**config.mk**
```make
export PLATFORM = asap7
export DESIGN_NAME = lcd_msg_writer
export DESIGN_NICKNAME = d
export VERILOG_FILES = /design/src/rtl/lcd_msg_writer.sv
export SDC_FILE = /design/constraint.sdc
export NUM_CORES = 1
export LEC_CHECK = 0
export BUFFER_PORTS_ARGS = -buffer_cell BUFx4_ASAP7_75t_R
export CORE_MARGIN = 1.2
export CORE_UTILIZATION = 30
export CORNER = TC
export CTS_BUF_LIST = BUFx4_ASAP7_75t_R BUFx8_ASAP7_75t_R
export DETAILED_ROUTE_END_ITERATION = 16
export GPL_ROUTABILITY_DRIVEN = 0
export SKIP_LAST_GASP = 1
export SYNTH_ARGS = -nofsm -noshare
export SYNTH_HDL_FRONTEND = slang
export SYNTH_SLANG_ARGS = --single-unit
export TNS_END_PERCENT = 10
```
**constraint.sdc**
```tcl
# times in ps, capacitances in fF
create_clock -name clk -period 860 [get_ports clk]
set_clock_uncertainty 15 [all_clocks]
set_input_delay 129 -clock clk [delete_from_list [all_inputs] [get_ports clk]]
set_output_delay 129 -clock clk [all_outputs]
set_load 10 [all_outputs]
```
**src/rtl/lcd_msg_writer.sv**
```systemverilog
// HD44780 16x2 message writer: power-up wait, init commands, then a 34-byte redraw per message request.
// Optional LCD_STARS_EN adds digit_cnt and draws the entered-key stars on line 2 of message 00.
module lcd_msg_writer #(
    parameter int DATA_BITS = 8,
    parameter int T_PWRUP   = 1_000_000,
    parameter int T_EN      = 50,
    parameter int T_CMD     = 2_500,
    parameter int T_CLR     = 100_000
) (
    input  logic                 clk,
    input  logic                 reset,
    input  logic [1:0]           msg_sel,
    input  logic                 msg_req,
`ifdef LCD_STARS_EN
    input  logic [2:0]           digit_cnt,
`endif
    output logic                 ready,
    output logic                 rs,
    output logic                 rw,
    output logic                 enable,
    output logic [DATA_BITS-1:0] data,
    output logic [2:0]           dbg_state
);

    // Handshake: msg_req is a single-cycle pulse qualified by nothing; msg_sel is sampled on
    // that cycle. ready=1 means a request would start a frame on the very next cycle.
    typedef enum logic [2:0] {PWRUP, INIT, IDLE, SETUP, EN_HI, WAIT} state_t;
    typedef enum logic [1:0] {M_INIT, M_FRAME, M_LINE2} mode_t;

    state_t      state_q, state_d;
    mode_t       mode_q, mode_d;
    logic [31:0] cnt_q, cnt_d, wait_len;
    logic [5:0]  idx_q, idx_d, last_idx;
    logic [1:0]  msg_q, msg_d, pend_msg_q, pend_msg_d;
    logic        pend_q, pend_d, pend_l2_q, pend_l2_d;
    logic        ready_q, rs_q, load, dispatch;
    logic [DATA_BITS-1:0] data_q;
    logic [8:0]  nxt_byte;
    logic [2:0]  stars;
    logic        star_evt;

`ifdef LCD_STARS_EN
    localparam bit STARS_EN = 1'b1;
    logic [2:0] stars_q;

    assign stars    = (digit_cnt > 3'd4) ? 3'd4 : digit_cnt;
    assign star_evt = (stars != stars_q) && (msg_q == 2'b00);

    always_ff @(posedge clk or negedge reset) begin
        if (!reset) stars_q <= '0;
        else        stars_q <= stars;
    end
`else
    localparam bit STARS_EN = 1'b0;
    assign stars    = 3'd0;
    assign star_evt = 1'b0;
`endif

    function automatic logic [7:0] line_char(input logic [1:0] msg, input logic line2,
                                             input logic [3:0] col, input logic [2:0] n);
        logic [127:0] txt;
        logic [55:0]  pre;
        pre = "CLAVE: ";
        case ({msg, line2})
            3'b000:  txt = "INGRESE CLAVE:  ";
            3'b001:  txt = {16{8'h20}};
            3'b010:  txt = "CLAVE INCORRECTA";
            3'b011:  txt = "INTENTE DE NUEVO";
            3'b100:  txt = "ACCESO PERMITIDO";
            3'b101:  txt = "PUERTA ABIERTA  ";
            3'b110:  txt = "ALERTA!         ";
            default: txt = "INTRUSO DETECTAD";
        endcase
        line_char = txt[8*(15-int'(col)) +: 8];
        if (STARS_EN && msg == 2'b00 && line2) begin
            if (col < 4'd7)                      line_char = pre[8*(6-int'(col)) +: 8];
            else if (int'(col) < 7 + int'(n))    line_char = 8'h2A;
            else                                 line_char = 8'h20;
        end
    endfunction

    // Returns {rs, byte} for position idx of the current sequence.
    function automatic logic [8:0] seq_byte(input mode_t mode, input logic [5:0] idx,
                                            input logic [1:0] msg, input logic [2:0] n);
        seq_byte = 9'h000;
        case (mode)
            M_INIT: begin
                case (idx[1:0])
                    2'd0:    seq_byte = 9'h038;
                    2'd1:    seq_byte = 9'h00C;
                    2'd2:    seq_byte = 9'h001;
                    default: seq_byte = 9'h006;
                endcase
            end
            M_FRAME: begin
                if (idx == 6'd0)       seq_byte = 9'h080;
                else if (idx <= 6'd16) seq_byte = {1'b1, line_char(msg, 1'b0, 4'(idx - 6'd1), n)};
                else if (idx == 6'd17) seq_byte = 9'h0C0;
                else                   seq_byte = {1'b1, line_char(msg, 1'b1, 4'(idx - 6'd18), n)};
            end
            default: begin
                if (idx == 6'd0) seq_byte = 9'h0C0;
                else             seq_byte = {1'b1, line_char(msg, 1'b1, 4'(idx - 6'd1), n)};
            end
        endcase
    endfunction

    always_comb begin
        state_d    = state_q;
        cnt_d      = cnt_q + 32'd1;
        idx_d      = idx_q;
        mode_d     = mode_q;
        msg_d      = msg_q;
        pend_d     = pend_q;
        pend_msg_d = pend_msg_q;
        pend_l2_d  = pend_l2_q;
        load       = 1'b0;
        dispatch   = 1'b0;
        wait_len   = (mode_q == M_INIT && idx_q == 6'd2) ? 32'(T_CLR) : 32'(T_CMD);
        case (mode_q)
            M_INIT:  last_idx = 6'd3;
            M_FRAME: last_idx = 6'd33;
            default: last_idx = 6'd16;
        endcase

        // Every request is first captured as pending; a dispatch this cycle consumes it.
        if (msg_req) begin
            pend_d     = 1'b1;
            pend_msg_d = msg_sel;
            pend_l2_d  = 1'b0;
        end else if (star_evt && !pend_q) begin
            pend_d    = 1'b1;
            pend_l2_d = 1'b1;
        end

        case (state_q)
            PWRUP: begin
                if (cnt_q == 32'(T_PWRUP - 1)) begin
                    state_d = INIT;
                    mode_d  = M_INIT;
                    idx_d   = '0;
                    load    = 1'b1;
                end
            end
            INIT, SETUP: begin
                state_d = EN_HI;
                cnt_d   = '0;
            end
            EN_HI: begin
                if (cnt_q == 32'(T_EN - 1)) begin
                    state_d = WAIT;
                    cnt_d   = '0;
                end
            end
            WAIT: begin
                if (cnt_q == wait_len - 32'd1) begin
                    if (idx_q == last_idx) begin
                        dispatch = 1'b1;
                    end else begin
                        idx_d   = idx_q + 6'd1;
                        state_d = (mode_q == M_INIT) ? INIT : SETUP;
                        cnt_d   = '0;
                        load    = 1'b1;
                    end
                end
            end
            IDLE:    dispatch = 1'b1;
            default: state_d = PWRUP;
        endcase

        if (dispatch) begin
            cnt_d = '0;
            if (pend_d) begin
                state_d = SETUP;
                idx_d   = '0;
                load    = 1'b1;
                pend_d  = 1'b0;
                if (pend_l2_d) begin
                    mode_d = M_LINE2;
                end else begin
                    mode_d = M_FRAME;
                    msg_d  = pend_msg_d;
                end
            end else begin
                state_d = IDLE;
            end
        end

        nxt_byte = seq_byte(mode_d, idx_d, msg_d, stars);
    end

    always_ff @(posedge clk or negedge reset) begin
        if (!reset) begin
            state_q    <= PWRUP;
            cnt_q      <= '0;
            idx_q      <= '0;
            mode_q     <= M_INIT;
            msg_q      <= '0;
            pend_q     <= 1'b0;
            pend_msg_q <= '0;
            pend_l2_q  <= 1'b0;
            ready_q    <= 1'b0;
            rs_q       <= 1'b0;
            data_q     <= '0;
        end else begin
            state_q    <= state_d;
            cnt_q      <= cnt_d;
            idx_q      <= idx_d;
            mode_q     <= mode_d;
            msg_q      <= msg_d;
            pend_q     <= pend_d;
            pend_msg_q <= pend_msg_d;
            pend_l2_q  <= pend_l2_d;
            ready_q    <= (state_d == IDLE);
            if (load) begin
                rs_q   <= nxt_byte[8];
                data_q <= DATA_BITS'(nxt_byte[7:0]);
            end
        end
    end

    assign ready     = ready_q;
    assign rs        = rs_q;
    assign rw        = 1'b0;
    assign enable    = (state_q == EN_HI);
    assign data      = data_q;
    assign dbg_state = state_q;

endmodule

```
==> results of run 1 <==
[synth_stat cells (6+ instances only)]
master | number | area [µm²]
AO21x1 | 54 | 4.72
AO32x1 | 20 | 2.33
AND4x1 | 14 | 1.43
BUFx2 | 50 | 3.65
NAND2x1 | 63 | 5.51
OA211x2 | 21 | 2.45
INVx1 | 43 | 1.88
OA22x2 | 6 | 0.875
OR3x1 | 37 | 3.24
OR2x2 | 22 | 1.92
AND5x1 | 7 | 0.816
NOR2x1 | 15 | 1.31
AO221x1 | 17 | 2.48
AOI21x1 | 15 | 1.75
AND2x2 | 48 | 4.20
OAI21x1 | 23 | 2.68
AND3x1 | 55 | 4.81
OR4x1 | 15 | 1.53
DFFASRHQNx1 | 59 | 22.4
NAND3x1 | 6 | 0.962
OA21x2 | 39 | 3.98
OR5x1 | 15 | 1.75
[stage by stage]
stage	setup slack, ps	util
5_1_grt	138	0.334
2_1_floorplan	239	-
4_1_cts	170	0.334
3_5_place_dp	175	0.327
3_3_place_gp	177	0.327
6_report	159	0.334
[area by class of cell]
cell class | count | area, µm²
fillers | 1302 | 178
inverters | 44 | 1.94
multi-input cells | 526 | 54.2
tie cells | 60 | 2.62
clock buffers | 9 | 0.919
flip-flops and latches | 59 | 22.4
clock inverters | 7 | 0.962
well taps | 120 | 3.50
repair buffers | 31 | 2.97
[state kept, by name, summed over array words and instances, names as in the netlist]
signal,count
msg_q,2
mode_q,2
idx_q,6
pend_msg_q,2
dbg_state,3
rs,1
data,8
pend_l2_q,1
pend_q,1
cnt_q,32
ready,1
[layer usage]
metal,vias to the layer above,GRT usage
M6,0,0
M2,3929,0.167
M1,2556,-
M7,-,0
M4,30,0.0148
M5,0,0.0100
M3,519,0.140
[power groups by stage]
stage | clock [mW] | combinational (mW) | sequential, mW
3_5_place_dp | 0 | 0.00492 | 0.0515
6_report | 0.0629 | 0.00492 | 0.0498
3_3_place_gp | 0 | 0.00491 | 0.0515
5_1_grt | 0.0667 | 0.00537 | 0.0498
2_1_floorplan | 0 | 0.00281 | 0.0515
4_1_cts | 0.0642 | 0.00492 | 0.0498
[worst max-delay path: stages, from the launching register on]
cell and delay [ps]:
DFFASRHQNx1 95, NAND2x1 20, OR5x1 69, OR5x1 53, AOI211x1 36, OA21x2 46
OR3x1 20, BUFx3 37, INVx1 69, BUFx3 52, OR3x1 35, AO21x1 23
AO21x1 21, OA211x2 37, AO221x1 29, OA22x2 26
[path summary, 6_finish.rpt]
kind	slack [ps]	endpoint
hold / removal	42	data[2]
min in group asynchronous	70	pend_msg_q[1]
max in group asynchronous	715	cnt_q[26]
setup reg to reg	159	data[0]
setup / recovery	159	data[0]
hold reg to reg	42	data[2]
[cell families after synthesis]
kind of cell / share of synthesized area
and+or+nand+nor: 0.340
AOI/OAI and AO/OA: 0.298
buffers and inverters: 0.0732
DFF: 0.271
xor gates and xnor gates: 0.0138
adders and majority gates: 0.00318
other: 0.00106
==> flow_metrics.env, run 1 <==
export IMPL_tritoncts="built"
export IMPL_ir_worst_vdd_uv=907
export IMPL_synth_area_um2=82.7
export IMPL_top_layer="M5"
export IMPL_dieArea_um2=361
export IMPL_max_freq_mhz=1430
export IMPL_yosysWarningCount=1
export IMPL_postCtsHoldBufs=0
export IMPL_switching_power_uw=43.1
export IMPL_final_area_um2=89.4
export IMPL_die_x_um=19.0
export IMPL_hp_class="reg -> reg"
export IMPL_hp_start="data[2]"
export IMPL_worst_endpoint_arrival_ps=747
export IMPL_path_max_fanout=21
export IMPL_p_clk_frac=0.535
export IMPL_wl_m4_um=212
export IMPL_drc_errors=0
export IMPL_synthFlopType="DFFASRHQNx1"
export IMPL_clk_latency_ps=66
export IMPL_cts_buffer_depth=2
export IMPL_synth_seq_cells=59
export IMPL_seq_power_share=0.423
export IMPL_finalMaxSlewViolations=0
export IMPL_fp_dieH_um=19.0
export IMPL_p_per_area_nw_per_um2=1320
export IMPL_grt_usage=0.0684
export IMPL_fin_total_pwr_uw=118
export IMPL_drive_gt1_frac=0.266
export IMPL_place_area_um2=87.6
export IMPL_final_common_cell="NAND2x1"
export IMPL_wirelength_m2_um=796
export IMPL_fin_cells=856
export IMPL_wl_m3_um=1040
export IMPL_tns_ps=0
export IMPL_worst_pin_slew_ps=218
export IMPL_max_cap_viol_count=0
export IMPL_worstRegToRegCells=15
export IMPL_async_flop_share=1.00
export IMPL_grt_overflow_total=0
export IMPL_setup_viol=0
export IMPL_min_period_ps=701
export IMPL_io_buffers=18
export IMPL_p_int_uw=74.5
export IMPL_ctsResizeCount=0
export IMPL_initial_core_util=0.309
export IMPL_place_inst=840
export IMPL_core_area_um2=268
export IMPL_clockRootBuffer="BUFx4"
export IMPL_final_cell_mix="NAND2x1, DFFASRHQNx1, TIEHIx1"
export IMPL_critPathLaunchType="register"
export IMPL_path_class="reg -> reg"
export IMPL_fin_nets=736
export IMPL_hold_violations=0
export IMPL_diodes=0
export IMPL_timing_final_crit_share=0.816
export IMPL_dp_hpwl_um=1490
export IMPL_syn_avg_cell_area_um2=0.120
export IMPL_seq_area_frac_synth=0.271
export IMPL_crit_path_end_kind="register"
export IMPL_vias_per_cell=8.22
export IMPL_cp_startpoint="idx_q[0]"
export IMPL_netlist_instances=686
export IMPL_swShare=0.366
export IMPL_routed_wl_um=2070
export IMPL_drt_iter0_drc=244
export IMPL_vias=7034
export IMPL_io_pin_count=20
export IMPL_grt_pass1_wl_um=3220
export IMPL_path_clk_slew_ps=25
export IMPL_hold_ws_ps=41.5
export IMPL_synth_cell_type_count=40
export IMPL_reg2reg_from="idx_q[0]"
export IMPL_grt_pass1_vias=5930
export IMPL_first_pass_iters=4
export IMPL_ant_nets=0
export IMPL_h_tree_depth=3
export IMPL_grt_max_degree=60
export IMPL_p_leak_nw=86.6
export IMPL_worstPathRequired_ps=906
export IMPL_status="complete, no violations"
export IMPL_cts_setup_buffers=0
export IMPL_core_rowCount=60
export IMPL_cts_buffers_inserted=9
export IMPL_maxSlewHeadroom=0.319
export IMPL_post_drt_wl_per_cell_um=2.42
export IMPL_area_delta_synth_final_pct=8.20
export IMPL_holdPathStages=1
export IMPL_power_share_combinational=0.042
export IMPL_rsz0062_at_grt="no"
export IMPL_cts_sinks=59
No activity file was read; power rests on OpenSTA's default activity.
==> inputs of run 2 (changes only) <==
--- a/config.mk
+++ b/config.mk
@@ -5,6 +5,7 @@
 export SDC_FILE = /design/constraint.sdc
 export NUM_CORES = 1
 export LEC_CHECK = 0
+export ABC_AREA = 1
 export BUFFER_PORTS_ARGS = -buffer_cell BUFx4_ASAP7_75t_R
 export CORE_MARGIN = 1.2
 export CORE_UTILIZATION = 30
==> constraint.sdc (replaced) <==
# times in ps, capacitances in fF
create_clock -name clk -period 690 [get_ports clk]
set_clock_uncertainty 15 [all_clocks]
set_input_delay 103.5 -clock clk [delete_from_list [all_inputs] [get_ports clk]]
set_output_delay 103.5 -clock clk [all_outputs]
set_load 10 [all_outputs]
==> flow_metrics.env, run 2 <==
export IMPL_hp_class="in -> async"
export IMPL_synth_area_leaders="DFFASRHQNx1, NAND2x1, NOR2x1, AOI21x1, OAI21x1"
export IMPL_h_tree_depth=3
export IMPL_die_x_um=21.0
export IMPL_fp_dieH_um=21.0
export IMPL_status="complete, no violations"
export IMPL_grt_overflow_total=0
export IMPL_first_pass_iters=3
export IMPL_synth_area_um2=103
export IMPL_ant_nets=0
export IMPL_p_per_area_nw_per_um2=1800
export IMPL_cts_setup_buffers=0
export IMPL_synth_top_cell_area_share=0.216
export IMPL_use_m3=0.130
export IMPL_largest_register="cnt_q"
export IMPL_path_clk_slew_ps=22
export IMPL_synth_most_common_cell="NAND2x1"
export IMPL_dp_hpwl_um=1820
export IMPL_timing_final_crit_share=0.915
export IMPL_syn_avg_cell_area_um2=0.117
export IMPL_finalMaxSlewViolations=0
export IMPL_clockRootBuffer="BUFx4"
export IMPL_initial_core_util=0.305
export IMPL_synthFlopType="DFFASRHQNx1"
export IMPL_p_leak_nw=87.4
export IMPL_dieArea_um2=439
export IMPL_m2_usage=0.159
export IMPL_core_rowCount=68
export IMPL_max_freq_mhz=1580
export IMPL_drt_iter0_drc=137
export IMPL_vias_per_cell=6.78
export IMPL_path_max_fanout=13
export IMPL_rsz0062_at_grt="no"
export IMPL_setup_viol=0
export IMPL_netlist_instances=887
export IMPL_grtUsagem4=0.0147
export IMPL_worstPathRequired_ps=720
export IMPL_drive_gt1_frac=0.168
export IMPL_synth_seq_cells=59
export IMPL_tns_ps=0
export IMPL_synth_top_cell_by_area="DFFASRHQNx1"
export IMPL_final_common_cell="NAND2x1"
export IMPL_layout_filler_cells=1679
export IMPL_grt_pass1_wl_um=3630
export IMPL_area_delta_synth_final_pct=6.91
export IMPL_postCtsHoldBufs=0
export IMPL_clk_latency_ps=65
export IMPL_grt_max_degree=60
export IMPL_core_area_um2=339
export IMPL_async_flop_share=1.00
export IMPL_yosysWarningCount=1
export IMPL_ctsResizeCount=0
export IMPL_cts_buffer_depth=2
export IMPL_synth_cell_type_count=43
export IMPL_reg2reg_from="idx_q[0]"
export IMPL_fin_ws_ps=58.4
export IMPL_max_cap_viol_count=0
export IMPL_crit_path_end_kind="register"
export IMPL_tritoncts="built"
export IMPL_maxSlewHeadroom=0.300
export IMPL_io_pin_count=20
export IMPL_fin_nets=961
export IMPL_worst_endpoint_arrival_ps=661
export IMPL_final_cell_mix="NAND2x1, NOR2x1, INVx1"
export IMPL_cts_sinks=59
export IMPL_post_drt_wl_per_cell_um=2.06
export IMPL_seq_area_frac_synth=0.216
export IMPL_cts_buffers_inserted=9
export IMPL_place_area_um2=109
export IMPL_path_class="reg -> reg"
export IMPL_grt_pass1_vias=6916
export IMPL_io_buffers=18
export IMPL_grt_usage=0.0647
export IMPL_min_period_ps=632
export IMPL_worst_pin_slew_ps=224
export IMPL_synth_commonest_cells="NAND2x1, NOR2x1, INVx1"
export IMPL_critPathLaunchType="register"
export IMPL_largest_reg_flops=32
export IMPL_fin_total_pwr_uw=199
export IMPL_top_usage_layer="M2"
export IMPL_ir_worst_vdd_uv=780
export IMPL_drc_errors=0
export IMPL_vias=7428
export IMPL_cp_startpoint="idx_q[0]"
export IMPL_final_area_um2=111
export IMPL_pre_cts_slack_ps=63.1
export IMPL_diodes=0
export IMPL_hold_violations=0
export IMPL_routed_wl_um=2260
run 2: logic make-up after synthesis:
group	after synthesis	synth area share
simple gates	459	0.448
buf+inv	148	0.0927
flops	59	0.216
other cells	2	0.000846
xor+xnor	6	0.00931
compound gates	213	0.232
run 2: path summary, 6_finish.rpt:
kind	to	slack, ps	cells after the start
min in group clk	rs	44	1
hold / removal	data[4]	29	1
setup / recovery	data[1]	58	19
hold reg to reg	rs	44	1
max in group asynchronous	cnt_q[2]	556	1
setup reg to reg	data[1]	58	19
run 2: per-layer routing:
layer  up-vias  wire (µm)
M1        2923          -
M2        4174        946
M3         312       1120
M4          19        169
M5           0         24
M6           0          0
M7           -          0
run 2: cell type report:
class | instances | area, µm² | area share
multi-input cells | 678 | 71.3 | 0.645
well taps | 136 | 3.97 | 0.0359
inverters | 119 | 5.85 | 0.0529
clock buffers | 11 | 1.27 | 0.0115
clock inverters | 4 | 0.306 | 0.00277
tie cells | 60 | 2.62 | 0.0237
repair buffers | 29 | 2.80 | 0.0253
flip-flops and latches | 59 | 22.4 | 0.202
run 2: through the flow:
stage               utilization  std cells  hold WS, ps
global route              0.326       1096         31.8
global placement          0.321       1081         44.1
CTS                       0.326       1096         41.6
floorplan                     -        945         41.4
finish                    0.326       1096         29.0
detailed placement        0.321       1081         44.1
run 2: report_power, final:
part	switching (mW)	total (mW)	internal [mW]
clock	0.0390	0.0744	0.0354
sequential	0.00180	0.0660	0.0642
combinational	0.0401	0.0584	0.0182
total	0.0810	0.199	0.118
run 2: critical path, stage by stage (launching register included):
cell and delay [ps]:
DFFASRHQNx1 108, INVx8 21, NOR2x2 14, NAND2x2 17
NOR2x2 17, AOI21x1 20, NOR2x2 28, NAND3x1 43
OAI21x1 31, NAND2x2 26, AOI21x1 41, NOR2x1 35
INVx1 22, NAND2x2 46, INVx3 42, AOI21x1 23
NAND2x1 13, AOI21x1 15, NAND2x1 12, AOI21x1 12
